===== src/rtl/logic_capture_pkg.sv =====
// Shared types for the logic capture block: state encoding seen on state_o.
// Optional feature macro: LOGIC_CAPTURE_TIMESTAMP_EN (adds a delta field to each entry).
package logic_capture_pkg;

  typedef enum logic [1:0] {
    ST_IDLE    = 2'd0,
    ST_ARMED   = 2'd1,
    ST_CAPTURE = 2'd2,
    ST_DONE    = 2'd3
  } lc_state_t;

`ifdef LOGIC_CAPTURE_TIMESTAMP_EN
  localparam bit LC_TS_EN = 1'b1;
`else
  localparam bit LC_TS_EN = 1'b0;
`endif

endpackage


===== src/rtl/logic_capture_ng_if.sv =====
// Capture-memory write port: strobes, address and entry word.
interface logic_capture_ng_if #(
  parameter int ADDR_W = 18,
  parameter int MEM_W  = 8
) ();
  logic              mem_en;
  logic              mem_we;
  logic [ADDR_W-1:0] mem_addr;
  logic [MEM_W-1:0]  mem_wdata;

  modport master (output mem_en, output mem_we, output mem_addr, output mem_wdata);
  modport slave  (input  mem_en, input  mem_we, input  mem_addr, input  mem_wdata);
endinterface


===== src/rtl/lc_sync_edge.sv =====
// Probe front end: two-flop synchroniser, compare register, per-channel edge vectors.
module lc_sync_edge #(
  parameter int CH_W = 8
) (
  input  logic            clk,
  input  logic            resetn,
  input  logic [CH_W-1:0] datain,
  output logic [CH_W-1:0] sample,
  output logic [CH_W-1:0] rise,
  output logic [CH_W-1:0] fall
);
  logic [CH_W-1:0] sync_p0;
  logic [CH_W-1:0] sync_p1;
  logic [CH_W-1:0] prev_p2;

  // Synchronise the asynchronous probes, then keep the previous synchronised value.
  always_ff @(posedge clk or negedge resetn) begin
    if (!resetn) begin
      sync_p0 <= '0;
      sync_p1 <= '0;
      prev_p2 <= '0;
    end else begin
      // p0 -> p1: metastability settling
      sync_p0 <= datain;
      sync_p1 <= sync_p0;
      // p1 -> p2: compare register for edge detection
      prev_p2 <= sync_p1;
    end
  end

  assign sample = sync_p1;
  assign rise   = sync_p1 & ~prev_p2;
  assign fall   = ~sync_p1 & prev_p2;

endmodule


===== src/rtl/logic_capture_ng.sv =====
// Logic analyser capture engine: arms on start, triggers on masked edges, then
// records every change of the probe vector into a linear capture memory.
// Optional feature macro: LOGIC_CAPTURE_TIMESTAMP_EN prepends a delta counter to
// each entry and forces a keep-alive entry when the delta saturates.
module logic_capture_ng
  import logic_capture_pkg::*;
#(
  parameter int CH_W   = 8,
  parameter int ADDR_W = 18,
  parameter int TS_W   = 16
) (
  input  logic                clk,
  input  logic                resetn,
  input  logic                start,
  input  logic                stop,
  input  logic [CH_W-1:0]     trig_rise_mask,
  input  logic [CH_W-1:0]     trig_fall_mask,
  input  logic [CH_W-1:0]     datain,
  logic_capture_ng_if.master  mem,
  output logic [1:0]          state_o,
  output logic [ADDR_W:0]     wr_count,
  output logic                full
);

`ifdef LOGIC_CAPTURE_TIMESTAMP_EN
  localparam int MEM_W = TS_W + CH_W;
`else
  localparam int MEM_W = CH_W;
`endif

  // The delta width only matters with timestamps, but keep it legal in every build.
  if (TS_W < 1) begin : g_ts_w_check
    $error("logic_capture_ng: TS_W must be at least 1");
  end

  lc_state_t         state_q, state_d;
  logic [CH_W-1:0]   sample, rise, fall;
  logic              trig_hit, change, keep_alive, last_addr;
  logic              wr_fire, arm;
  logic [MEM_W-1:0]  wr_word;
  logic              wr_stb_p3;
  logic [ADDR_W-1:0] addr_q;
  logic [MEM_W-1:0]  wdata_q;
  logic [ADDR_W:0]   wr_cnt_q;
  logic              full_q;

  lc_sync_edge #(.CH_W(CH_W)) u_sync_edge (
    .clk    (clk),
    .resetn (resetn),
    .datain (datain),
    .sample (sample),
    .rise   (rise),
    .fall   (fall)
  );

  // With both masks clear the engine triggers immediately on the current sample.
  assign trig_hit  = (|((rise & trig_rise_mask) | (fall & trig_fall_mask))) ||
                     ((trig_rise_mask == '0) && (trig_fall_mask == '0));
  assign change    = |(rise | fall);
  // The next write lands on the last memory location; the run ends there.
  assign last_addr = (wr_cnt_q[ADDR_W-1:0] == '1);

`ifdef LOGIC_CAPTURE_TIMESTAMP_EN
  logic [TS_W-1:0] delta_q;

  function automatic logic [TS_W-1:0] delta_step(input logic [TS_W-1:0] d);
    return (d == '1) ? d : d + 1'b1;
  endfunction

  assign keep_alive = (delta_q == '1);
  assign wr_word    = {delta_q, sample};

  // Delta counts idle capture cycles; cleared on arming and on every write.
  always_ff @(posedge clk or negedge resetn) begin
    if (!resetn) begin
      delta_q <= '0;
    end else if (arm || wr_fire) begin
      delta_q <= '0;
    end else if (state_q == ST_CAPTURE) begin
      delta_q <= delta_step(delta_q);
    end
  end
`else
  assign keep_alive = 1'b0;
  assign wr_word    = sample;
`endif

  // Run-control next state and write decision; stop overrides start everywhere.
  always_comb begin
    state_d = state_q;
    wr_fire = 1'b0;
    arm     = 1'b0;
    unique case (state_q)
      ST_IDLE, ST_DONE: begin
        if (start && !stop) begin
          state_d = ST_ARMED;
          arm     = 1'b1;
        end
      end
      ST_ARMED: begin
        if (trig_hit) begin
          wr_fire = 1'b1;
          state_d = ST_CAPTURE;
        end
        if (stop) state_d = ST_DONE;
      end
      ST_CAPTURE: begin
        if (change || keep_alive) wr_fire = 1'b1;
        if (stop) state_d = ST_DONE;
      end
      default: state_d = ST_IDLE;
    endcase
    if (wr_fire && last_addr) state_d = ST_DONE;
  end

  // State register.
  always_ff @(posedge clk or negedge resetn) begin
    if (!resetn) state_q <= ST_IDLE;
    else         state_q <= state_d;
  end

  // Write port and run bookkeeping; address/data hold between writes.
  always_ff @(posedge clk or negedge resetn) begin
    if (!resetn) begin
      wr_stb_p3 <= 1'b0;
      addr_q    <= '0;
      wdata_q   <= '0;
      wr_cnt_q  <= '0;
      full_q    <= 1'b0;
    end else begin
      // p2 -> p3: registered write strobe, one cycle per accepted change
      wr_stb_p3 <= wr_fire;
      if (arm) begin
        addr_q   <= '0;
        wr_cnt_q <= '0;
        full_q   <= 1'b0;
      end else if (wr_fire) begin
        addr_q   <= wr_cnt_q[ADDR_W-1:0];
        wdata_q  <= wr_word;
        wr_cnt_q <= wr_cnt_q + 1'b1;
        if (last_addr) full_q <= 1'b1;
      end
    end
  end

  assign mem.mem_en    = wr_stb_p3;
  assign mem.mem_we    = wr_stb_p3;
  assign mem.mem_addr  = addr_q;
  assign mem.mem_wdata = wdata_q;
  assign state_o       = state_q;
  assign wr_count      = wr_cnt_q;
  assign full          = full_q;

endmodule


===== src/flat_wrapper.sv =====
// flat-port wrapper written by rule: the top's interface ports become plain ports
module logic_capture_ng_flat import logic_capture_pkg::*;
#(
  parameter int CH_W   = 8,
  parameter int ADDR_W = 18,
  parameter int TS_W   = 16
)
  (clk, resetn, start, stop, trig_rise_mask, trig_fall_mask, datain, state_o, wr_count, full, mem_mem_en, mem_mem_we, mem_mem_addr, mem_mem_wdata);
  logic_capture_ng_if #(.ADDR_W(ADDR_W), .MEM_W((CH_W))) mem_i ();
  input  logic clk;
  input  logic resetn;
  input  logic start;
  input  logic stop;
  input  logic [CH_W-1:0] trig_rise_mask;
  input  logic [CH_W-1:0] trig_fall_mask;
  input  logic [CH_W-1:0] datain;
  output logic [1:0] state_o;
  output logic [ADDR_W:0] wr_count;
  output logic full;
  output wire logic [$bits(mem_i.mem_en)-1:0] mem_mem_en;
  output wire logic [$bits(mem_i.mem_we)-1:0] mem_mem_we;
  output wire logic [$bits(mem_i.mem_addr)-1:0] mem_mem_addr;
  output wire logic [$bits(mem_i.mem_wdata)-1:0] mem_mem_wdata;
  assign mem_mem_en = mem_i.mem_en;
  assign mem_mem_we = mem_i.mem_we;
  assign mem_mem_addr = mem_i.mem_addr;
  assign mem_mem_wdata = mem_i.mem_wdata;
  logic_capture_ng #(.CH_W(CH_W), .ADDR_W(ADDR_W), .TS_W(TS_W)) u_core (.clk(clk), .resetn(resetn), .start(start), .stop(stop), .trig_rise_mask(trig_rise_mask), .trig_fall_mask(trig_fall_mask), .datain(datain), .mem(mem_i), .state_o(state_o), .wr_count(wr_count), .full(full));
endmodule

===== config.mk =====
export PLATFORM = ihp-sg13g2
export DESIGN_NAME = logic_capture_ng_flat
export DESIGN_NICKNAME = d
export VERILOG_FILES = /design/src/rtl/logic_capture_pkg.sv /design/src/rtl/logic_capture_ng_if.sv /design/src/rtl/lc_sync_edge.sv /design/src/rtl/logic_capture_ng.sv /design/src/flat_wrapper.sv
export SDC_FILE = /design/constraint.sdc
export NUM_CORES = 1
export LEC_CHECK = 0
export BUFFER_PORTS_ARGS = -buffer_cell sg13g2_buf_2
export CORE_ASPECT_RATIO = 1.4
export CORE_MARGIN = 22
export CORE_UTILIZATION = 54
export CTS_CLUSTER_SIZE = 6
export DETAILED_ROUTE_END_ITERATION = 8
export PLACE_DENSITY = 0.82
export SYNTH_ARGS = -nofsm -noshare
export SYNTH_HDL_FRONTEND = slang
export SYNTH_HIERARCHICAL = 1
export SYNTH_SLANG_ARGS = --single-unit

===== constraint.sdc =====
create_clock -name clk -period 2.1 [get_ports clk]
set_input_delay 0.21 -clock clk [delete_from_list [all_inputs] [get_ports clk]]
set_output_delay 0.21 -clock clk [all_outputs]
set_load 0.05 [all_outputs]

==> results of run 1 <==
-- stage by stage --
stage,util [%],hold slack (ns),instances,total power [mW]
after global placement,64.10,0.1841,385,3.208
after floorplan,-,0.1836,292,2.915
after CTS,69.64,0.08514,417,4.203
final,69.64,0.09135,417,4.191
after global routing,69.64,0.08308,417,4.349
after detailed placement,64.10,0.1842,385,3.235
-- routing by layer --
| layer | share of wire [%] | vias to the layer above | track usage, % | wire length [um] |
|---|---|---|---|---|
| Metal2 | 57 | 1207 | 22.47 | 6559 |
| Metal5 | 0.36 | - | 0 | 42 |
| Metal4 | 5.4 | 5 | 0.08917 | 618 |
| Metal1 | - | 1341 | - | - |
| Metal3 | 37 | 124 | 9.493 | 4299 |
-- report_power, final --
group,internal [mW],switching (mW)
Clock,0.584,0.375
Sequential,2.12,0.0853
Combinational,0.320,0.705
-- worst max-delay path by stage --
stage | slack, ns | start | to
floorplan | 0.44 | u_core/wr_count[2] | u_core/wr_count[18]
global placement | 0.48 | u_core/u_sync_edge/sample[3] | u_core/mem.mem_addr[16]
detailed placement | 0.39 | u_core/u_sync_edge/sample[0] | u_core/mem.mem_addr[17]
CTS | 0.36 | u_core/u_sync_edge/sample[3] | u_core/mem.mem_addr[17]
global route | 0.15 | u_core/u_sync_edge/sample[0] | u_core/mem.mem_addr[17]
finish | 0.36 | u_core/u_sync_edge/sample[0] | u_core/mem.mem_addr[15]
-- critical path: cells and delay by family, from the launching register on --
family / cells / cell delay (ns)
simple gates: 4 / 0.71
compound gates: 3 / 0.33
flops: 1 / 0.20
buf+inv: 2 / 0.37
-- logic make-up after synthesis --
| family | after synthesis | synth area share (%) |
|---|---|---|
| simple gates | 105 | 18.12 |
| flops | 73 | 62.87 |
| compound gates | 70 | 11.67 |
| buf+inv | 32 | 3.700 |
| mux | 9 | 2.871 |
| xor+xnor | 3 | 0.7656 |
-- flip-flops by register name, indices dropped and copies added, names as in the netlist --
signal,count
u_core/full,1
u_core/mem.mem_addr,18
u_core/mem.mem_en,1
u_core/mem.mem_wdata,8
u_core/state_o,2
u_core/u_sync_edge/prev_p2,8
u_core/u_sync_edge/sample,8
u_core/u_sync_edge/sync_p0,8
u_core/wr_count,19
-- layout make-up --
cell class	instances	area share, %
clock buffer	17	5.558
clock inverter	7	0.5404
inverter	21	1.621
multi-input combinational	187	26.97
sequential	73	50.72
timing repair buffer	112	14.59
-- cells in the final DEF (no fill, tap or decap), types with 2 or more instances in the layout --
master / synthesis / layout
a21oi_1: 18 / 18
xnor2_1: 3 / 3
nor2b_1: 19 / 19
mux2_1: 9 / 9
buf_8: 0 / 16
buf_1: 8 / 25
dlygate4sd3_1: 0 / 8
a21o_1: 2 / 2
nor3_1: 5 / 5
nor4_1: 8 / 8
nor2_1: 9 / 9
or4_1: 2 / 2
dfrbpq_1: 73 / 73
and2_1: 2 / 2
o21ai_1: 40 / 40
nand3b_1: 4 / 4
a22oi_1: 9 / 9
nand3_1: 27 / 27
nand2b_1: 2 / 2
or3_2: 2 / 2
nand2_1: 9 / 9
nand4_1: 6 / 6
or3_1: 5 / 5
inv_1: 21 / 28
buf_2: 1 / 79
==> impl_results.md, run 1 <==
- Core area: 0.01012 mm2
- PostCTS Resize Cnt: 0
- Min-delay worst type: in2async
- Critical path launch point type: flip-flop
- Sink Count: 73
- DR iter-0 viols: 186
- Final Setup Violations: 0
- Root Buffer: buf_4
- Post-synth top cells: dfrbpq_1 (73), o21ai_1 (40), nand3_1 (27)
- Worst slew pin tran: 0.4395 ns
- CTS tree: built
- Yosys top cell by area: dfrbpq_1
- Max FO, Critical Path: 8
- Row Count: 31
- R2r endpoint: u_core/mem.mem_addr[15]
- Worst clock skew: 0.004511 ns
- Routed wire length: 11520 um
- DR vias: 2677
- Starting Density: 56.18%
- DRT Pass-1 Iters: 4
- Worst setup EP type: flip-flop
- CP max stage cell: nand4_1
- Routed wire per std cell: 27.62 um
- Final period utilization: 83.03%
- Syn Inst Count: 292
- Antenna cell count: 0
- Multi-input gate area: 0.001901 mm2
- I/O pins: 78
- Yosys warnings: 5
- Max-fanout violation count: 1
- Setup CP Type: reg2reg
- Count leader, synth: dfrbpq_1
- Setup WS post-layout: 0.3564 ns
- Top-area cell type share of the netlist area: 62.87%
- DRC: 0
- IO buf count: 77
- Seq. cell area: 0.003576 mm2
- Max-slew violation count: 0
- CP max stage delay: 0.27 ns
- Grt total ovfl: 0
- CTS max path bufs: 2
- Fmax: 573.5 MHz
- Die Footprint: 0.02163 mm2
- Cts hold-fix bufs: 8
- Vias in the first global route: 2566
- Final min period: 1.744 ns
- FF-to-FF path depth: 9
- RSZ-0062 raised after global routing: false
- Post-DP HPWL: 8659 um
- Post-DRT Antenna Nets: 0
- Htree depth: 4
- First-pass GRT wire length: 17620 um
- Tap cells: 0
- Post-synth cell types: 30
- Area grow syn2layout: 23.96%
- Crit-path cells: nor2b_1 > a22oi_1 > nand4_1 > o21ai_1 > and2_1 > buf_1 > buf_1 > nand3_1 > o21ai_1
- Chip height: 165.4 um
- Critical Path RT: 2.30 ns
- Power density over the cells: 594.4 mW/mm2
- NumNets Final: 440
- Placed inst area: 0.006490 mm2
- Share of post-route cells with drive strength above 1: 24.46%
- Worst slew margin: 82.47%
- Place WS: 0.3878 ns
- Top post-synthesis cells by area: dfrbpq_1 (63%), o21ai_1 (6.4%), nand3_1 (4.3%)
- Drt via density: 6.420
- Failing checks: fanout limit
- Synthesized flop and latch total: 73
- Post-CTS Setup Inserts: 0
- Gpl congestion: 0.5257
- Max Cap Viol: 0
- Reg2Reg Setup Slack: 0.36 ns
- Outcome: finished with violations
- Static leakage: 241.5 nW
- Worst skew pair latency: 0.33 ns
- Largest net degree at the start of global routing: 17
- Seq/Total Area, Yosys: 62.87%
- Synth Net Count: 320
- Tot GR Track Use: 7.526%
- Final hold vios: 0
- CTS Buf Count: 17
- Syn Area/Cell: 19.48 um2
- Fillcell total: 461
- Design Area, Final: 0.007051 mm2
- Initial antenna violation count: 0
- VDD IR max: 6.206 mV
- CTS clk-pin slew, worst paths: 0.04 ns
- Die X: 130.7 um
- Area of the mapped netlist: 0.005688 mm2
- Prevailing post-synth register cell: dfrbpq_1
- Final TNS setup: 0 ns
- RR Startpoint: u_core/u_sync_edge/sample[0]
- Worst Path Arrival: 1.94 ns
Power figures use the tool's default switching activity.
==> run 2, diff against run 1 <==
- ABC_AREA: default -> 1
- clock period: 2.1 -> 1.7 ns (I/O delays scaled with it)
==> impl_results.md, run 2 <==
- Power density over the cells: 735.5 mW/mm2
- Top-area cell type share of the netlist area: 61.63%
- Area grow syn2layout: 23.67%
- Area of the mapped netlist: 0.005802 mm2
- Outcome: finished with violations
- Min-delay worst type: in2async
- Worst slew margin: 90.22%
- RR Startpoint: u_core/wr_count[0]
- Starting Density: 54.91%
- DR iter-0 viols: 154
- Vias in the first global route: 2698
- Setup CP Type: reg2reg
- Largest net degree at the start of global routing: 17
- NumNets Final: 485
- I/O pins: 78
- Multi-input gate area: 0.001874 mm2
- Post-DP HPWL: 8641 um
- Count leader, synth: dfrbpq_1
- VDD IR max: 4.913 mV
- Routed wire length: 10860 um
- Top post-synthesis cells by area: dfrbpq_1 (62%), nand2_1 (8.3%), nor2_1 (4.9%)
- Tap cells: 0
- Critical path origin: u_core/wr_count[0]
- Critical path launch point type: flip-flop
- Die X: 131.6 um
- Worst slew pin tran: 0.2452 ns
- Root Buffer: buf_4
- Tot GR Track Use: 7.098%
- CTS tree: built
- DRC: 0
- CTS max path bufs: 2
- Initial antenna violation count: 0
- Yosys top cell by area: dfrbpq_1
- Max reg flops: 19
- DRT Pass-1 Iters: 5
- Static leakage: 259.7 nW
- Post-synth top cells: dfrbpq_1 (73), nand2_1 (66), nor2_1 (39)
- Highest-count cells in the layout ignoring fill and taps: buf_2 (80), dfrbpq_1 (73), nand2_1 (65), nor2_1 (38), inv_1 (37)
- Syn Area/Cell: 17.22 um2
- Max-fanout violation count: 1
- Worst clock skew: 0.004491 ns
- Final Setup Violations: 0
- Final hold vios: 0
- Commonest non-fill, non-tap cell in the layout: buf_2
- Final period utilization: 92.21%
- Seq. cell area: 0.003576 mm2
- Max-slew violation count: 0
- Gpl congestion: 0.5327
- Post-DRT Antenna Nets: 0
- Row Count: 32
- Critical Path RT: 1.91 ns
- Worst skew pair latency: 0.33 ns
- Critical Path End: u_core/state_o[1]
- Die Footprint: 0.02193 mm2
- Sink Count: 73
- Drt via density: 5.602
- Post-synth cell types: 27
- CTS clk-pin slew, worst paths: 0.03 ns
- IO buf count: 77
- Htree depth: 4
- Grt total ovfl: 0
- Failing checks: fanout limit
- Worst setup EP type: flip-flop
- DR vias: 2588
- Final min period: 1.568 ns
- Synth Net Count: 365
- Syn Inst Count: 337
- Reg2Reg Setup Slack: 0.13 ns
- Fillcell total: 501
- Final TNS setup: 0 ns
- RSZ-0062 raised after global routing: false
- Seq/Total Area, Yosys: 61.63%
- Core area: 0.01057 mm2
- Prevailing post-synth register cell: dfrbpq_1
- FF-to-FF path depth: 11
- R2r endpoint: u_core/state_o[1]
- Chip height: 166.7 um
- Share of post-route cells with drive strength above 1: 29.65%
- Routed wire per std cell: 23.50 um
- Max Cap Viol: 0
- Worst Path Arrival: 1.78 ns
- CTS Buf Count: 17
- First-pass GRT wire length: 17270 um
- Antenna cell count: 0
- Synthesized flop and latch total: 73
- Fmax: 637.9 MHz
- Max FO, Critical Path: 4
- Yosys warnings: 5
- Power Total: 5.278 mW
[run 2: metrics by stage]
step                      hold slack (ns)  worst slack (ns)  instances  utilization [%]  area, um2
after floorplan                    0.1836            0.2314        337                -       5802
after global placement             0.1844            0.1679        428            62.38       6592
after detailed placement           0.1842           0.05436        428            62.38       6592
after CTS                         0.07032           0.03877        460            67.69       7152
after global routing              0.06766          0.001815        462            67.91       7176
final                             0.07982            0.1324        462            67.91       7176
[run 2: routing by layer]
| metal | share of wire (%) | vias up | wire [um] | GRT usage, % |
|---|---|---|---|---|
| Metal1 | - | 1364 | - | - |
| Metal2 | 56 | 1166 | 6091 | 19.28 |
| Metal3 | 41 | 58 | 4487 | 10.22 |
| Metal4 | 2.5 | 0 | 276 | 0 |
| Metal5 | 0 | - | 0 | 0 |
[run 2: worst min-delay path by stage]
stage	to	cells past startpoint	start	slack, ns
detailed placement	u_core/u_sync_edge/sample[4]	0	u_core/u_sync_edge/sync_p0[4]	0.18
global route	u_core/u_sync_edge/sync_p0[3]	1	resetn	0.07
CTS	u_core/u_sync_edge/sync_p0[3]	1	resetn	0.07
floorplan	u_core/u_sync_edge/sample[0]	0	u_core/u_sync_edge/sync_p0[0]	0.18
global placement	u_core/u_sync_edge/sample[5]	0	u_core/u_sync_edge/sync_p0[5]	0.18
finish	u_core/u_sync_edge/sync_p0[3]	1	resetn	0.08
[run 2: cells by family (layout without fill, tap and decap cells)]
kind of cell | Yosys count | in the layout | synth area share (%)
simple gates | 166 | 166 | 23.61
flops | 73 | 73 | 61.63
buf+inv | 55 | 180 | 6.191
xor+xnor | 1 | 1 | 0.2502
mux | 9 | 9 | 2.814
compound gates | 33 | 33 | 5.503
[run 2: layout make-up]
type	count	area share, %
clock buffers	17	5.461
clock inverters	7	0.5310
inverters	46	3.894
multi-input cells	209	26.12
flip-flops and latches	73	49.84
repair buffers	110	14.16
[run 2: timing repair]
| action | in CTS | in global routing |
|---|---|---|
| hold buffers | 8 | 0 |
| endpoints found under the hold margin | 8 | 0 |
| setup endpoints to repair | 0 | 27 |
| setup buffers | 0 | 2 |
| gates resized for setup | 0 | 3 |
[run 2: critical path: stages (launching register included)]
cell	delay [ns]
dfrbpq_1	0.22
nand2_2	0.10
nor2_2	0.10
nand3_1	0.19
nor3_2	0.11
nand3_1	0.13
nor2b_2	0.11
nand3_1	0.19
a21oi_2	0.12
nand2_2	0.07
nand2_1	0.05
nand2_1	0.06
[run 2: power breakdown]
group | switching [mW] | internal (mW)
logic | 0.915 | 0.431
clock network | 0.451 | 0.720
registers | 0.110 | 2.65
